[src/rtl/serial_word_packer.sv]
// Packs the detector's qualified serial bit stream LSB-first into WIDTH-bit words
// and offers each word with its popcount through a one-entry valid/ready holding register.
module serial_word_packer #(
  parameter int unsigned WIDTH = 8,
  localparam int unsigned CW = $clog2(WIDTH + 1),
  localparam int unsigned FW = $clog2(WIDTH)
) (
  input  logic             clk,
  input  logic             rst,
  input  logic             bit_in,
  input  logic             bit_en,
  input  logic             word_ready,
  input  logic             ovf_clr,
  output logic [WIDTH-1:0] word_out,
  output logic [CW-1:0]    ones_out,
  output logic             word_valid,
  output logic [FW-1:0]    fill,
  output logic             overflow
);

  typedef enum logic {
    S_EMPTY = 1'b0,
    S_FULL  = 1'b1
  } state_e;

  state_e           state_q;
  logic [WIDTH-2:0] sr_q, sr_d;
  logic [FW-1:0]    fill_q, fill_d;
  logic [WIDTH-1:0] word_q;
  logic [CW-1:0]    ones_q;
  logic             ovf_q;

  logic [WIDTH-1:0] assembled_c;
  logic [CW-1:0]    ones_c;
  logic             complete_c;
  logic             load_c;
  logic             drop_c;

  function automatic logic [CW-1:0] popcount(input logic [WIDTH-1:0] w);
    logic [CW-1:0] n;
    n = '0;
    for (int unsigned i = 0; i < WIDTH; i++) begin
      n = n + CW'(w[i]);
    end
    return n;
  endfunction

  // Collect bits into the partial word; the last bit bypasses sr straight into the word.
  always_comb begin
    sr_d        = sr_q;
    fill_d      = fill_q;
    complete_c  = 1'b0;
    assembled_c = {bit_in, sr_q};
    ones_c      = popcount(assembled_c);
    if (bit_en) begin
      if (fill_q == FW'(WIDTH - 1)) begin
        complete_c = 1'b1;
        fill_d     = '0;
      end else begin
        for (int unsigned i = 0; i < WIDTH - 1; i++) begin
          if (fill_q == FW'(i)) begin
            sr_d[i] = bit_in;
          end
        end
        fill_d = fill_q + FW'(1);
      end
    end
    load_c = complete_c && ((state_q == S_EMPTY) || word_ready);
    drop_c = complete_c && !load_c;
  end

  always_ff @(posedge clk) begin
    if (rst) begin
      state_q <= S_EMPTY;
      sr_q    <= '0;
      fill_q  <= '0;
      word_q  <= '0;
      ones_q  <= '0;
      ovf_q   <= 1'b0;
    end else begin
      sr_q   <= sr_d;
      fill_q <= fill_d;
      if (load_c) begin
        word_q <= assembled_c;
        ones_q <= ones_c;
      end
      case (state_q)
        S_EMPTY: if (load_c) state_q <= S_FULL;
        S_FULL:  if (word_ready && !load_c) state_q <= S_EMPTY;
        default: state_q <= S_EMPTY;
      endcase
      // A drop on the same edge as a clear keeps the flag set.
      if (drop_c) begin
        ovf_q <= 1'b1;
      end else if (ovf_clr) begin
        ovf_q <= 1'b0;
      end
    end
  end

  assign word_out   = word_q;
  assign ones_out   = ones_q;
  assign word_valid = (state_q == S_FULL);
  assign fill       = fill_q;
  assign overflow   = ovf_q;

endmodule

[config.mk]
export PLATFORM = ihp-sg13g2
export DESIGN_NAME = serial_word_packer
export DESIGN_NICKNAME = d
export VERILOG_FILES = /design/src/rtl/serial_word_packer.sv
export SDC_FILE = /design/constraint.sdc
export NUM_CORES = 1
export LEC_CHECK = 0
export ABC_AREA = 1
export BUFFER_PORTS_ARGS = -buffer_cell sg13g2_buf_2
export CAP_MARGIN = 15
export CORE_UTILIZATION = 38
export CTS_CLUSTER_SIZE = 7
export DETAILED_ROUTE_END_ITERATION = 10
export GPL_TIMING_DRIVEN = 0
export PLACE_DENSITY_LB_ADDON = 0.05
export SYNTH_ARGS = -nofsm -noshare
export SYNTH_HDL_FRONTEND = slang
export SYNTH_SLANG_ARGS = --single-unit
[constraint.sdc]
create_clock -name clk -period 2.1 [get_ports clk]
set_input_delay 0.105 -clock clk [delete_from_list [all_inputs] [get_ports clk]]
set_output_delay 0.105 -clock clk [all_outputs]
set_load 0.005 [all_outputs]
[ihp-sg13g2_excerpts/config.mk]
# Excerpt of ihp-sg13g2/config.mk
# The design's config.mk overrides what is set with ?=.
export DONT_USE_CELLS += \
sg13g2_lgcp_1 \
sg13g2_sighold \
sg13g2_slgcp_1 \
sg13g2_dfrbp_2
export MIN_ROUTING_LAYER    ?= Metal2
export MAX_ROUTING_LAYER    ?= Metal5
[ihp-sg13g2_excerpts/tech.lef]
# Excerpt of ihp-sg13g2/lef/sg13g2_tech.lef
LAYER Metal2
  TYPE ROUTING ;
  DIRECTION VERTICAL ;
  PITCH 0.48 ;
  WIDTH 0.20 ;
END Metal2
LAYER Metal3
  TYPE ROUTING ;
  DIRECTION HORIZONTAL ;
  PITCH 0.42 ;
  WIDTH 0.20 ;
END Metal3
LAYER Metal4
  TYPE ROUTING ;
  DIRECTION VERTICAL ;
  PITCH 0.48 ;
  WIDTH 0.20 ;
END Metal4
LAYER Metal5
  TYPE ROUTING ;
  DIRECTION HORIZONTAL ;
  PITCH 0.42 ;
  WIDTH 0.20 ;
END Metal5
# Excerpt of ihp-sg13g2/lef/sg13g2_stdcell.lef
SITE CoreSite
  CLASS CORE ;
  SIZE 0.48 BY 3.78 ;
END CoreSite
[ihp-sg13g2_excerpts/setRC.tcl]
# Excerpt of ihp-sg13g2/setRC.tcl
# Resistance in kohm and capacitance in pF, per um of wire. Final timing uses extracted values instead.
set_layer_rc -layer Metal2 -resistance 2.53519E-03 -capacitance 1.69121E-04
set_layer_rc -layer Metal3 -resistance 1.54329E-03 -capacitance 1.82832E-04
set_layer_rc -layer Metal4 -resistance 6.31424E-04 -capacitance 1.66454E-04
set_layer_rc -layer Metal5 -resistance 6.84051E-04 -capacitance 8.57431E-05
set_wire_rc -signal -resistance 2.07259E-03 -capacitance 1.73072E-04
set_wire_rc -clock -resistance 2.48603E-03 -capacitance 1.44812E-04
[ihp-sg13g2_excerpts/cells.lib]
/* Parts of the Liberty data used for synthesis and timing (excerpt, values as in the source). It
   holds, for a selection of cell families, the type with the most total area after synthesis of the
   first run. Some cells of the worst setup path after layout of the first run are included. Some of
   that path's arcs have their delay table, with only the index points near the path's slews and
   loads. Of an arc's conditions, only those that set its delay on the path are kept. The other
   tables are samples, cut to their first index points. Other cells, attributes and tables are
   omitted. */
/* ihp-sg13g2/lib/sg13g2_stdcell_typ_1p20V_25C.lib */
library (sg13g2_stdcell_typ_1p20V_25C) {
  delay_model : table_lookup;
  capacitive_load_unit (1,pf);
  leakage_power_unit : "1pW";
  time_unit : "1ns";
  voltage_unit : "1V";
  input_threshold_pct_fall : 50;
  input_threshold_pct_rise : 50;
  nom_temperature : 25;
  nom_voltage : 1.2;
  output_threshold_pct_fall : 50;
  output_threshold_pct_rise : 50;
  slew_lower_threshold_pct_fall : 20;
  slew_lower_threshold_pct_rise : 20;
  slew_upper_threshold_pct_fall : 80;
  slew_upper_threshold_pct_rise : 80;
  operating_conditions (sg13g2_stdcell_typ_1p20V_25C) {
    process : 1;
    temperature : 25;
    voltage : 1.2;
  }
  power_lut_template (POWER_7x7ds1) {
    variable_1 : input_transition_time;
    variable_2 : total_output_net_capacitance;
  }
  lu_table_template (TIMING_DELAY_7x7ds1) {
    variable_1 : input_net_transition;
    variable_2 : total_output_net_capacitance;
  }
  power_lut_template (passive_POWER_7x1ds1) {
    variable_1 : input_transition_time;
  }
  cell (sg13g2_a21oi_1) {
    area : 9.072;
    cell_leakage_power : 114.477;
    pin (Y) {
      direction : "output";
      function : "!((A1*A2)+B1)";
      timing () {
        related_pin : "B1";
        timing_sense : negative_unate;
        timing_type : combinational;
        when : "(A1 * !A2)";
        cell_rise (TIMING_DELAY_7x7ds1) {
          index_1 ("0.0186, 0.0966, 0.174");
          index_2 ("0.001, 0.0234");
          values ( \
            "0.0442518, 0.177882", \
            "0.0714742, 0.213119", \
            "0.0880628, 0.246723" \
          );
        }
      }
      internal_power () {
        related_pin : "B1";
        rise_power (POWER_7x7ds1) {
          index_1 ("0.0186, 0.0966");
          index_2 ("0.001, 0.0234");
          values ( \
            "0.00220478, 0.00264468", \
            "0.00214634, 0.00240001" \
          );
        }
      }
    }
    pin (A1) {
      direction : "input";
      capacitance : 0.00301392;
      rise_capacitance : 0.00298592;
      fall_capacitance : 0.00304192;
    }
    pin (A2) {
      direction : "input";
      capacitance : 0.00304949;
      rise_capacitance : 0.00309582;
      fall_capacitance : 0.00300316;
    }
    pin (B1) {
      direction : "input";
      capacitance : 0.00287829;
      rise_capacitance : 0.0029488;
      fall_capacitance : 0.00280779;
    }
  }
  cell (sg13g2_buf_1) {
    area : 7.2576;
    pin (X) {
      direction : "output";
      function : "A";
      timing () {
        related_pin : "A";
        timing_sense : positive_unate;
        timing_type : combinational;
        cell_rise (TIMING_DELAY_7x7ds1) {
          index_1 ("0.0186, 0.0966, 0.174, 0.3294");
          index_2 ("0.001, 0.0234, 0.039, 0.0648");
          values ( \
            "0.0497009, 0.115315, 0.158891, 0.230819", \
            "0.0829743, 0.149228, 0.192875, 0.26469", \
            "0.103788, 0.170779, 0.214343, 0.286279", \
            "0.132908, 0.202704, 0.246186, 0.317797" \
          );
        }
      }
    }
    pin (A) {
      direction : "input";
      capacitance : 0.00226339;
      rise_capacitance : 0.00229273;
      fall_capacitance : 0.00223405;
    }
  }
  cell (sg13g2_dfrbpq_1) {
    area : 48.9888;
    cell_leakage_power : 510.516;
    pin (Q) {
      direction : "output";
      function : "IQ";
      timing () {
        related_pin : "CLK";
        timing_sense : non_unate;
        timing_type : rising_edge;
        cell_rise (TIMING_DELAY_7x7ds1) {
          index_1 ("0.0186, 0.0966");
          index_2 ("0.0234, 0.039, 0.0648");
          values ( \
            "0.221556, 0.264872, 0.336742", \
            "0.259702, 0.303134, 0.374646" \
          );
        }
      }
    }
    pin (CLK) {
      direction : "input";
      capacitance : 0.00276968;
      rise_capacitance : 0.00296935;
      fall_capacitance : 0.00253673;
      internal_power () {
        rise_power (passive_POWER_7x1ds1) {
          index_1 ("0.0186, 0.0966");
          values ( \
            "0.0110468, 0.0106605" \
          );
        }
      }
    }
    pin (D) {
      direction : "input";
      capacitance : 0.00141962;
      rise_capacitance : 0.00140953;
      fall_capacitance : 0.00142972;
    }
    pin (RESET_B) {
      direction : "input";
      capacitance : 0.00508666;
      rise_capacitance : 0.00509659;
      fall_capacitance : 0.00507838;
    }
    ff (IQ,IQN) {
      clear : "RESET_B'";
      clocked_on : "CLK";
      next_state : "D";
    }
  }
  cell (sg13g2_nand2_1) {
    area : 7.2576;
    pin (Y) {
      direction : "output";
      function : "!(A*B)";
      timing () {
        related_pin : "A";
        timing_sense : negative_unate;
        timing_type : combinational;
        cell_fall (TIMING_DELAY_7x7ds1) {
          index_1 ("0.0186, 0.0966, 0.174");
          index_2 ("0.001, 0.0234");
          values ( \
            "0.0301493, 0.124142", \
            "0.0529312, 0.165599", \
            "0.0657727, 0.201198" \
          );
        }
      }
    }
    pin (A) {
      direction : "input";
      capacitance : 0.00288593;
      rise_capacitance : 0.00292764;
      fall_capacitance : 0.00284422;
    }
    pin (B) {
      direction : "input";
      capacitance : 0.00297812;
      rise_capacitance : 0.00309603;
      fall_capacitance : 0.0028602;
    }
  }
  cell (sg13g2_nor2_1) {
    area : 7.2576;
    pin (Y) {
      direction : "output";
      function : "!(A+B)";
      timing () {
        related_pin : "A";
        timing_sense : negative_unate;
        timing_type : combinational;
        cell_rise (TIMING_DELAY_7x7ds1) {
          index_1 ("0.0186, 0.0966");
          index_2 ("0.001, 0.0234");
          values ( \
            "0.0419479, 0.172917", \
            "0.0656106, 0.20404" \
          );
        }
      }
    }
    pin (A) {
      direction : "input";
      capacitance : 0.00304068;
      rise_capacitance : 0.00301218;
      fall_capacitance : 0.00306918;
    }
    pin (B) {
      direction : "input";
      capacitance : 0.00291906;
      rise_capacitance : 0.00299277;
      fall_capacitance : 0.00284534;
    }
  }
  cell (sg13g2_o21ai_1) {
    area : 9.072;
    cell_leakage_power : 126.64;
    pin (Y) {
      direction : "output";
      function : "!((A1+A2)*B1)";
    }
    pin (A1) {
      direction : "input";
      capacitance : 0.00337155;
      rise_capacitance : 0.00346418;
      fall_capacitance : 0.00327892;
    }
    pin (A2) {
      direction : "input";
      capacitance : 0.0033406;
      rise_capacitance : 0.00352754;
      fall_capacitance : 0.00315366;
    }
    pin (B1) {
      direction : "input";
      capacitance : 0.00320963;
      rise_capacitance : 0.00329962;
      fall_capacitance : 0.00311964;
    }
  }
}
Yosys cells after proc, flatten, opt, wreduce, memory -nomap -nowiden

Cells that the tools add are included.

Logic and storage cells: 51
Input bits: 6
Output and inout bits: 17
Register bits after elaboration: 24

Bitwise gates (word level): 2
Muxes and demuxes: 8
Eq/ne operators: 7
$add $sub $neg: 8
Reductions and logical operators: 14

Operators by type and width:

| kind                  | count |
|---|---|
| $reduce_and A3 Y1     | 7 |
| $add A4 B1 Y4         | 4 |
| $eq A3 B3 Y1 const B  | 4 |
| $eq A3 B2 Y1 const B  | 2 |
| $mux W1               | 6 |
| $add A3 B1 Y4         | 1 |
| $add A2 B1 Y3         | 1 |
| $add A3 B1 Y3 const B | 1 |
| $eq A3 B1 Y1 const B  | 1 |
| $logic_and A1 B1 Y1   | 3 |
| $logic_not A3 Y1      | 1 |
| $mux W3               | 1 |
| $add A1 B1 Y2         | 1 |
| $not A1 Y1            | 2 |
| $pmux W1 S2           | 1 |
| $reduce_bool A2 Y1    | 1 |
| $logic_not A1 Y1      | 1 |
| $logic_or A1 B1 Y1    | 1 |

Logic depth before layout (Yosys ltp)

Gate-level depths: netlist of the first run.

Depth in word-level cells: 8
Mapped depth: 18

Least setup slack after synthesis of the first run

OpenSTA, ideal clock, no wires.

Path kind: register to register
Start: reg sr_q[0]
End: reg ones_q[2], in the netlist ones_out[2]
Stages on the path, launching flop included: 12
Clock period less this slack: 1.259 ns
Arrival time: 1.135 ns
Path slack: 0.841 ns
Setup time: 0.123 ns
Required time: 1.977 ns
Path through: dfrbpq_1 -> inv_4 -> nand2_2 -> nand3_1 -> nand3_1 -> nand3_1 -> and2_1 -> xnor2_1 -> xnor2_1 -> nand3_1 -> nand2_1 -> a21oi_2

Cells in the longest elaborated chain, start to end: 7

Ends and longest elaborated chain:

| what                        | line | source |
|---|---|---|
| start: declaration          | 27   | `logic [WIDTH-2:0] sr_q, sr_d;` |
| start signal: assignment    | 81   | `sr_q <= sr_d;` |
| $add A1 B1 Y2               | 43   | `n = n + CW'(w[i]);` |
| $add A2 B1 Y3               | 43   |  |
| $add A3 B1 Y4               | 43   |  |
| $add A4 B1 Y4 (4 in series) | 43   |  |
| end signal: assignment      | 85   | `ones_q <= ones_c;` |
| end: declaration            | 30   | `logic [CW-1:0] ones_q;` |

No other way between the ends.
A chain may end at the register's enable or synchronous reset.

Worst setup path after layout of the first run

Start: reg fill_q[1], in the netlist fill[1]
End: reg word_q[0], in the netlist word_out[0]

Cells in the longest elaborated chain, start to end: 4

Ends and longest elaborated chain:

| what                     | line | source |
|---|---|---|
| start: declaration       | 28   | `logic [FW-1:0] fill_q, fill_d;` |
| start signal: assignment | 82   | `fill_q <= fill_d;` |
| $eq A3 B3 Y1             | 56   | `if (fill_q == FW'(WIDTH - 1)) begin` |
| $mux W1                  | 56   |  |
| $mux W1                  | 55   | `if (bit_en) begin` |
| $logic_and A1 B1 Y1      | 68   | `load_c = complete_c && ((state_q == S_EMPTY) \|\| word_ready);` |
| end signal: assignment   | 84   | `word_q <= assembled_c;` |
| end: declaration         | 29   | `logic [WIDTH-1:0] word_q;` |

No other way between the ends.

Use of the excerpt's cells after synthesis of the first run

Cells by type:

| cell             | count | total area (sq um) |
|---|---|---|
| dfrbpq_1         | 24    | 1,175.7 |
| a21oi_1          | 21    | 190.5 |
| o21ai_1          | 18    | 163.3 |
| nand2_1          | 15    | 108.9 |
| nor2_1           | 5     | 36.3 |
| buf_1            | 3     | 21.8 |
| other types (12) | 55    | 482.6 |
| all cells        | 141   | 2,179.1 |

Slew, load and delay along the final worst setup path of the first run

Loads are pin plus wire capacitance. Wire resistance can move a delay away from a plain table lookup.

Path kind: register to register
Clock arrival at the launching flip-flop: 0.1934 ns

Arc by arc:

| cell     | pins     | transitions  | wire delay to the input (ns) | input slew (ns) | output load (pF) | cell delay (ns) |
|---|---|---|---|---|---|---|
| dfrbpq_1 | CLK -> Q | rise -> rise | 0.0000                       | 0.0461          | 0.0263           | 0.2428 |
| inv_1    | A -> Y   | rise -> fall | 0.0002                       | 0.1124          | 0.0165           | 0.0992 |
| nor2_1   | A -> Y   | fall -> rise | 0.0002                       | 0.0768          | 0.0179           | 0.1622 |
| inv_1    | A -> Y   | rise -> fall | 0.0002                       | 0.1649          | 0.0077           | 0.0787 |
| nor2_1   | B -> Y   | fall -> rise | 0.0000                       | 0.0547          | 0.0146           | 0.1297 |
| nand2_1  | A -> Y   | rise -> fall | 0.0001                       | 0.1374          | 0.0113           | 0.1168 |
| inv_1    | A -> Y   | fall -> rise | 0.0002                       | 0.0924          | 0.0191           | 0.1086 |
| buf_1    | A -> X   | rise -> rise | 0.0001                       | 0.0968          | 0.0138           | 0.1208 |
| buf_1    | A -> X   | rise -> rise | 0.0001                       | 0.0655          | 0.0420           | 0.1871 |
| o21ai_1  | A2 -> Y  | rise -> fall | 0.0014                       | 0.1764          | 0.0051           | 0.0978 |
| a21oi_1  | B1 -> Y  | fall -> rise | 0.0000                       | 0.0664          | 0.0024           | 0.0694 |

Arrival time: 1.6092 ns
Required time: 2.1696 ns
Path slack: 0.5604 ns

==> results of run 1 <==
==> sequential cells by signal, indices dropped and copies added, names as in the netlist <==
signal      count
word_out        8
sr_q            7
ones_out        4
fill            3
overflow        1
word_valid      1
==> final cells by class <==
cell class | count | area (um^2)
Fill cell | 343 | 2770
Buffer | 3 | 21.8
Timing Repair Buffer | 26 | 229
Tie cell | 24 | 174
Multi-Input combinational cell | 94 | 860
Sequential cell | 24 | 1180
Clock buffer | 5 | 72.6
Inverter | 19 | 114
==> how the worst min path moves through the flow <==
stage | startpoint | endpoint | slack (ns)
global placement | rst | overflow | 0.28
global route | rst | overflow | 0.09
CTS | rst | overflow | 0.08
floorplan | rst | overflow | 0.16
detailed placement | rst | overflow | 0.29
finish | rst | overflow | 0.08
==> routing by layer <==
layer	vias to the layer above	share of wire, %
Metal1	570	-
Metal2	412	57
Metal3	4	43
Metal4	0	0.38
Metal5	-	0
==> where the power goes <==
part           total (uW)  internal [uW]  switching [uW]
Clock                 183           87.8            95.5
Combinational        53.1           18.7            34.4
Sequential            630            625            4.70
==> stage by stage <==
step / worst slack, ns / std cells / total power [uW] / cell area (um^2) / hold WS [ns]
final: 0.560 / 195 / 867 / 2650 / 0.0815
after global routing: 0.312 / 195 / 898 / 2650 / 0.0937
after CTS: 0.539 / 195 / 873 / 2650 / 0.0838
after detailed placement: 0.559 / 190 / 691 / 2570 / 0.288
after global placement: 0.687 / 186 / 689 / 2550 / 0.278
after floorplan: 0.841 / 164 / 674 / 2350 / 0.158
==> layout by cell type (no fill, tap or decap), drive strengths merged <==
cell type and instances:
and2 1, inv 19, dfrbpq 24, o21ai 18
xnor2 4, tiehi 24, nand2 20, nor2 6
nand3 9, buf 34, nor3 8, nand2b 3
a21oi 23, nor2b 2
==> cells by family (layout without fill, tap and decap cells) <==
group | count (synthesis) | count (layout) | share of synthesized area [%]
and+or+nand+nor | 49 | 49 | 19.2
AOI/OAI and AO/OA | 41 | 41 | 17.6
DFF | 24 | 24 | 54.0
buffers and inverters | 22 | 53 | 6.24
xor gates and xnor gates | 4 | 4 | 2.66
other | 1 | 24 | 0.333
==> results.toml, run 1 <==
[sta]
fin_setup_tns_ns = 0
worst_slew_pin_slew_ns = 0.182
slew_headroom_pct = 92.7
finClkSkew_ns = 0.00429
slew_violations = 0
max_freq_mhz = 650
finalCritPeriodShare_pct = 73.3
finalHoldViolCount = 0
rsz0062_at_grt = "false"
drv_fanout = 0
finalCriticalPeriod_ns = 1.54
setup_viol = 0

[grt]
grt_busiest_layer = "Metal2"
use_metal4_pct = 0
grt_pass1_vias = 1076
grt_use_metal3_pct = 7.16
antenna_found_initial = 0
grt_use_total_pct = 4.60
grt_pass1_wl_um = 6260
overflow = 0
grt_max_degree = 9
grtUsagemetal2_pct = 11.9

[clock_network]
cts.htree.levels = 2
clk_latency_ns = 0.19
cts_resized = 0
cts-buffers-inserted = 5
path_clk_slew_ns = 0.05
tritoncts = "done"
cts_setup_buffers = 0
clockBufferDepth = 2
cts.root.buffer_cell = "buf_4"
cts_hold_buffers = 0
cts_sinks = 24

[drt]
dr_wl_metal3_um = 1610
ant_nets = 0
via_count = 986
dr.pass1.iters = 4
drt_iter0_markers = 29
wl_um = 3730
routedWlPerCell_um = 19.1
drc = 0
avgViaCountPerCell = 5.06
wl_metal4_um = 14
drt-metal2-wl_um = 2110

[worst_setup_path]
crit_end = "word_out[0]"
crit_path_end_kind = "flip-flop"
cpPeakStageDelay_ns = 0.24
crit_family = "buffers and inverters"
crit_slowest_cell = "dfrbpq_1"
rr_worst_depth = 10
crit_fanout = 8
path_buf_inv = 5
crit_arrival_ns = 1.61
crit_start = "fill[1]"
criticalPathCategory = "reg -> reg"
cpMostUsedCell = "inv_1"
r2r_slack_ns = 0.56
r2r-start = "fill[1]"
reg2reg_to = "word_out[0]"
cp.required_ns = 2.17
critPathLaunchType = "flip-flop"
crit_chain = "inv_1 -> nor2_1 -> inv_1 -> nor2_1 -> nand2_1 -> inv_1 -> buf_1 -> buf_1 -> o21ai_1 -> a21oi_1"
worst-path-stages = 10

[yosys]
seq_area_frac_synth_pct = 54.0
ys_seq_elements = 24
synthTopCellsByCount = "24 x dfrbpq_1, 21 x a21oi_1, 18 x o21ai_1"
netlist_instances = 141
synth_area_leader_cell = "dfrbpq_1"
synth.most_common_cell = "dfrbpq_1"
synth.distinct_cells = 18
synth_area_um2 = 2180
yosys-top-cells-area = "dfrbpq_1 54%, a21oi_1 8.7%, o21ai_1 7.5%"
synth-main-ff-cell = "dfrbpq_1"
syn_area_per_cell_um2 = 15.5
synth.top_cell.area_share_pct = 54.0
yosys_warnings = 1

[power_and_ir_drop]
ir_worst_vdd_mv = 3.32
p_per_area_nw_per_um2 = 327
leakagePower_uw = 0.179

[place]
portBuffers = 22
post-dp-hpwl_um = 2960
globalplace.congestion = 0.487

[worst_hold_path]
whs_path_depth = 2
hold_path.class = "in -> reg"

[status]
status = "finished clean"

[layout]
drive_above_1_share_pct = 19.0
area_delta_synth_final_pct = 21.5
insertedDiodeCount = 0
post-route-util_pct = 48.9
nets = 203

[floorplan]
die_y_um = 111
initial_core_util_pct = 40.3
design.core.area_um2 = 5410
fp-row-count = 19
die-area_um2 = 12300
taps = 0
die_w_um = 111
io_pins = 23

[flow_run]
max_cap_violations = 0
Power figures use the tool's default switching activity.
==> inputs of run 2 (changes only) <==
==> constraint.sdc (replaced) <==
create_clock -name clk -period 1.6 [get_ports clk]
set_input_delay 0.08 -clock clk [delete_from_list [all_inputs] [get_ports clk]]
set_output_delay 0.08 -clock clk [all_outputs]
set_load 0.005 [all_outputs]
==> results.toml, run 2 (synthesis gave the netlist of run 1 again) <==
[worst_setup_path]
cpPeakStageDelay_ns = 0.22
crit_family = "simple AND/OR/NAND/NOR gates"
crit_fanout = 3
cpMostUsedCell = "nand3_1"
cp.required_ns = 1.68
path_buf_inv = 1
critPathLaunchType = "flip-flop"
crit_slowest_cell = "dfrbpq_1"
crit_chain = "inv_4 -> nand2_2 -> nand3_1 -> nand3_1 -> nand3_1 -> and2_1 -> xnor2_1 -> xnor2_1 -> nand3_1 -> nand2_1 -> a21oi_2"
crit_arrival_ns = 1.50
crit_path_end_kind = "flip-flop"
criticalPathCategory = "reg -> reg"

[sta]
slew_headroom_pct = 92.8
setup_viol = 0
max_freq_mhz = 701
slew_violations = 0
worst_slew_pin_slew_ns = 0.181
finalCritPeriodShare_pct = 89.2
fin_setup_tns_ns = 0
finalCriticalPeriod_ns = 1.43
drv_fanout = 0
holdWs_ns = 0.0562
rsz0062_at_grt = "false"
finClkSkew_ns = 0.00417
finalHoldViolCount = 0

[drt]
drt_iter0_markers = 36
via_count = 986
dr.pass1.iters = 4
avgViaCountPerCell = 5.06
routedWlPerCell_um = 19.2
wl_um = 3740
drc = 0
ant_nets = 0

[status]
status = "finished clean"

[floorplan]
io_pins = 23
taps = 0
die-area_um2 = 12300
die_w_um = 111
fp-row-count = 19
design.core.area_um2 = 5410
initial_core_util_pct = 40.3
die_y_um = 111

[layout]
insertedDiodeCount = 0
area_delta_synth_final_pct = 21.9
nets = 203
layout_common_cells = "24 x dfrbpq_1, 24 x tiehi, 23 x buf_2, 21 x a21oi_1, 18 x o21ai_1"
drive_above_1_share_pct = 20.5
largest_reg_flops = 8

[grt]
grt_pass1_vias = 1076
antenna_found_initial = 0
grt_use_total_pct = 4.60
grt_pass1_wl_um = 6260
grt_max_degree = 9
overflow = 0

[flow_run]
max_cap_violations = 0

[clock_network]
cts-buffers-inserted = 5
tritoncts = "done"
clockBufferDepth = 2
clk_latency_ns = 0.19
cts_setup_buffers = 0
cts.htree.levels = 2
cts_sinks = 24
path_clk_slew_ns = 0.05
cts.root.buffer_cell = "buf_4"

[power_and_ir_drop]
ir_worst_vdd_mv = 4.37
clkPwrFrac_pct = 21.2
p_per_area_nw_per_um2 = 428
p_comb_share_pct = 6.2
power.share.switching_pct = 15.6
total_power_uw = 1140
power.share.sequential_pct = 72.7
net-switching-power_uw = 177
leakagePower_uw = 0.179
p_int_uw = 961

[place]
globalplace.congestion = 0.487
post-dp-hpwl_um = 2960
portBuffers = 22

[worst_hold_path]
hold_path.class = "in -> reg"
==> run 2: changes by cell type in the layout (fill, tap and decap cells not counted) <==
| cell | change |
|---|---|
| buf_2 | +1 |
| nor2_2 | +2 |
| buf_1 | -1 |
| nor2_1 | -2 |
==> run 2: worst paths after layout <==
path,startpoint,end,slack [ns],cells past startpoint
worst min register to register,overflow,overflow,0.30,2
worst max-delay path,sr_q[0],ones_out[2],0.17,11
worst min-delay path,rst,overflow,0.06,2
worst max register to register,sr_q[0],ones_out[2],0.17,11
==> run 2: what timing repair did <==
item,4_1_cts,5_1_grt
gates resized for setup,0,3
setup endpoints to repair,0,9
hold buffers,0,0
==> run 2: area by class of cell <==
class,count,area [um^2]
fillers,342,2760
flip-flops and latches,24,1180
multi-input cells,94,867
repair buffers,26,230
tie cells,24,174
inverters,19,114
clock buffers,5,72.6
plain buffers,3,21.8
==> run 2: metrics by stage <==
step	worst slack [ns]	utilization [%]	std cells	instance area [um^2]
floorplan	0.341	-	164	2350
global placement	0.187	47.0	186	2550
detailed placement	0.0594	47.6	190	2570
CTS	0.0394	48.9	195	2650
global route	0.00685	49.1	195	2660
finish	0.173	49.1	195	2660
==> run 2: power by group through the flow <==
stage          combinational, uW  sequential [uW]  clock (uW)
2_1_floorplan               48.9              836           0
3_3_place_gp                66.7              837           0
3_5_place_dp                69.3              837           0
4_1_cts                     69.7              826         249
5_1_grt                     81.3              826         271
6_report                    70.0              827         241
==> run 2: metal layers <==
metal	part of all wire (%)	wire (um)	track usage (%)
Metal4	0.51	19	0
Metal5	0	0	0
Metal2	57	2120	11.9
Metal3	43	1610	7.16
==> inputs of run 3 (changes only) <==
--- a/config.mk
+++ b/config.mk
@@ -8,7 +8,7 @@
 export ABC_AREA = 1
 export BUFFER_PORTS_ARGS = -buffer_cell sg13g2_buf_2
 export CAP_MARGIN = 15
-export CORE_UTILIZATION = 38
+export CORE_UTILIZATION = 55
 export CTS_CLUSTER_SIZE = 7
 export DETAILED_ROUTE_END_ITERATION = 10
 export GPL_TIMING_DRIVEN = 0
==> results.toml, run 3 (synthesis gave the netlist of run 1 again) <==
[layout]
largest_reg_flops = 8
mostFrequentLayoutCell = "buf_2"
insertedDiodeCount = 0
multi_input_area_um2 = 867
area_delta_synth_final_pct = 21.1
layout_common_cells = "28 x buf_2, 24 x tiehi, 23 x dfrbpq_1, 21 x a21oi_1, 18 x o21ai_1"
fin_cells = 196
drive_above_1_share_pct = 20.9
nets = 204
regArea_um2 = 1180
nFillCells = 190

[place]
portBuffers = 22
dp.cells = 190
globalplace.congestion = 0.488
post-dp-hpwl_um = 2980

[clock_network]
cts.htree.levels = 2
cts.root.buffer_cell = "buf_2"
cts_hold_buffers = 0
clk_latency_ns = 0.20
tritoncts = "done"
cts_sinks = 24
path_clk_slew_ns = 0.07
cts-buffers-inserted = 5
clockBufferDepth = 2

[worst_setup_path]
cp.required_ns = 1.67
r2r-start = "fill[1]"
r2r_slack_ns = 0.16
crit_family = "buffers and inverters"
crit_arrival_ns = 1.52
crit_chain = "inv_1 -> nor2_2 -> inv_1 -> nor2_2 -> nand2_1 -> inv_1 -> buf_1 -> buf_2 -> o21ai_1 -> a21oi_1"
crit_fanout = 8
crit_start = "fill[1]"
crit_path_end_kind = "flip-flop"
reg2reg_to = "ones_out[1]"
crit_slowest_cell = "dfrbpq_1"
rr_worst_depth = 10
path_buf_inv = 5
cpMostUsedCell = "inv_1"
criticalPathCategory = "reg -> reg"
cpPeakStageDelay_ns = 0.25
crit_end = "ones_out[1]"
critPathLaunchType = "flip-flop"
worst-path-stages = 10

[sta]
finalHoldViolCount = 0
holdWs_ns = 0.0402
slew_violations = 0
worst_slew_pin_slew_ns = 0.197
max_freq_mhz = 694
finalCriticalPeriod_ns = 1.44
slew_headroom_pct = 92.1
finClkSkew_ns = 0.00579
finalCritPeriodShare_pct = 90.1
setup_viol = 0
drv_fanout = 0

[floorplan]
taps = 0
die_y_um = 97.9
die-area_um2 = 9590
fp-row-count = 16
design.core.area_um2 = 3770
die_w_um = 97.9
io_pins = 23
initial_core_util_pct = 57.7

[drt]
dr.pass1.iters = 4
wl_um = 3840
ant_nets = 0
via_count = 1020
wl_metal4_um = 93
drc = 0
drt-metal2-wl_um = 2230
dr_wl_metal3_um = 1520
routedWlPerCell_um = 19.6
drt_iter0_markers = 66
avgViaCountPerCell = 5.20

[status]
status = "finished clean"

[power_and_ir_drop]
leakagePower_uw = 0.0821
p_per_area_nw_per_um2 = 409
total_power_uw = 1080
ir_worst_vdd_mv = 3.64

[grt]
grt_use_total_pct = 6.26
grt_pass1_vias = 1064
overflow = 0
grt_max_degree = 9
grt_pass1_wl_um = 6340
antenna_found_initial = 0

[worst_hold_path]
whs_path_depth = 2
hold_path.class = "in -> reg"

[flow_run]
max_cap_violations = 0
==> run 3: cell count changes in the layout (fill, tap and decap cells not counted), sizes merged <==
cell,delta
buf,+1
==> run 3: worst register-to-register path, stage delays in order (launching register included) <==
cell and delay [ns]:
dfrbpq_1 0.25, inv_1 0.11, nor2_2 0.12, inv_1 0.07, nor2_2 0.10, nand2_1 0.13
inv_1 0.11, buf_1 0.11, buf_2 0.14, o21ai_1 0.09, a21oi_1 0.08
==> run 3: how the worst min path moves through the flow <==
stage | to | from | slack (ns)
after CTS | overflow | rst | 0.04
after global placement | overflow | rst | 0.25
after detailed placement | overflow | rst | 0.25
after global routing | overflow | rst | 0.03
after floorplan | overflow | rst | 0.13
final | overflow | rst | 0.04
==> run 3: metrics by stage <==
| step | setup WS, ns | cell area (um^2) | utilization, % | setup TNS, ns |
|---|---|---|---|---|
| after floorplan | 0.341 | 2350 | - | 0 |
| after global placement | 0.229 | 2550 | 67.5 | 0 |
| after detailed placement | 0.0280 | 2570 | 68.2 | 0 |
| after CTS | 0.0531 | 2620 | 69.5 | 0 |
| after global routing | -0.00512 | 2640 | 69.9 | -0.00512 |
| final | 0.159 | 2640 | 69.9 | 0 |
==> run 3: report_power, final <==
group	switching [uW]	internal, uW	total (uW)
combinational	47.0	24.8	71.9
sequential	6.11	815	822
clock	123	62.8	186
total	176	903	1080
==> run 3: timing repair <==
item / 4_1_cts / 5_1_grt
cloned: 0 / 0
resized for setup: 1 / 3
endpoints found under the setup margin: 1 / 9
endpoints found under the hold margin: 0 / 0
setup buffers: 0 / 1
==> run 3: cell type report <==
class / count / area share (%)
flip-flops and latches: 24 / 44.6
multi-input cells: 94 / 32.9
repair buffers: 27 / 9.01
tie cells: 24 / 6.60
inverters: 19 / 4.33
clock buffers: 5 / 1.72
plain buffers: 3 / 0.825
==> run 3: per-layer routing <==
| metal | track usage, % | up-vias | part of all wire [%] |
|---|---|---|---|
| Metal2 | 17.3 | 434 | 58 |
| Metal4 | 0 | 0 | 2.4 |
| Metal3 | 8.82 | 12 | 40 |
| Metal1 | - | 574 | - |
| Metal5 | 0 | - | 0 |
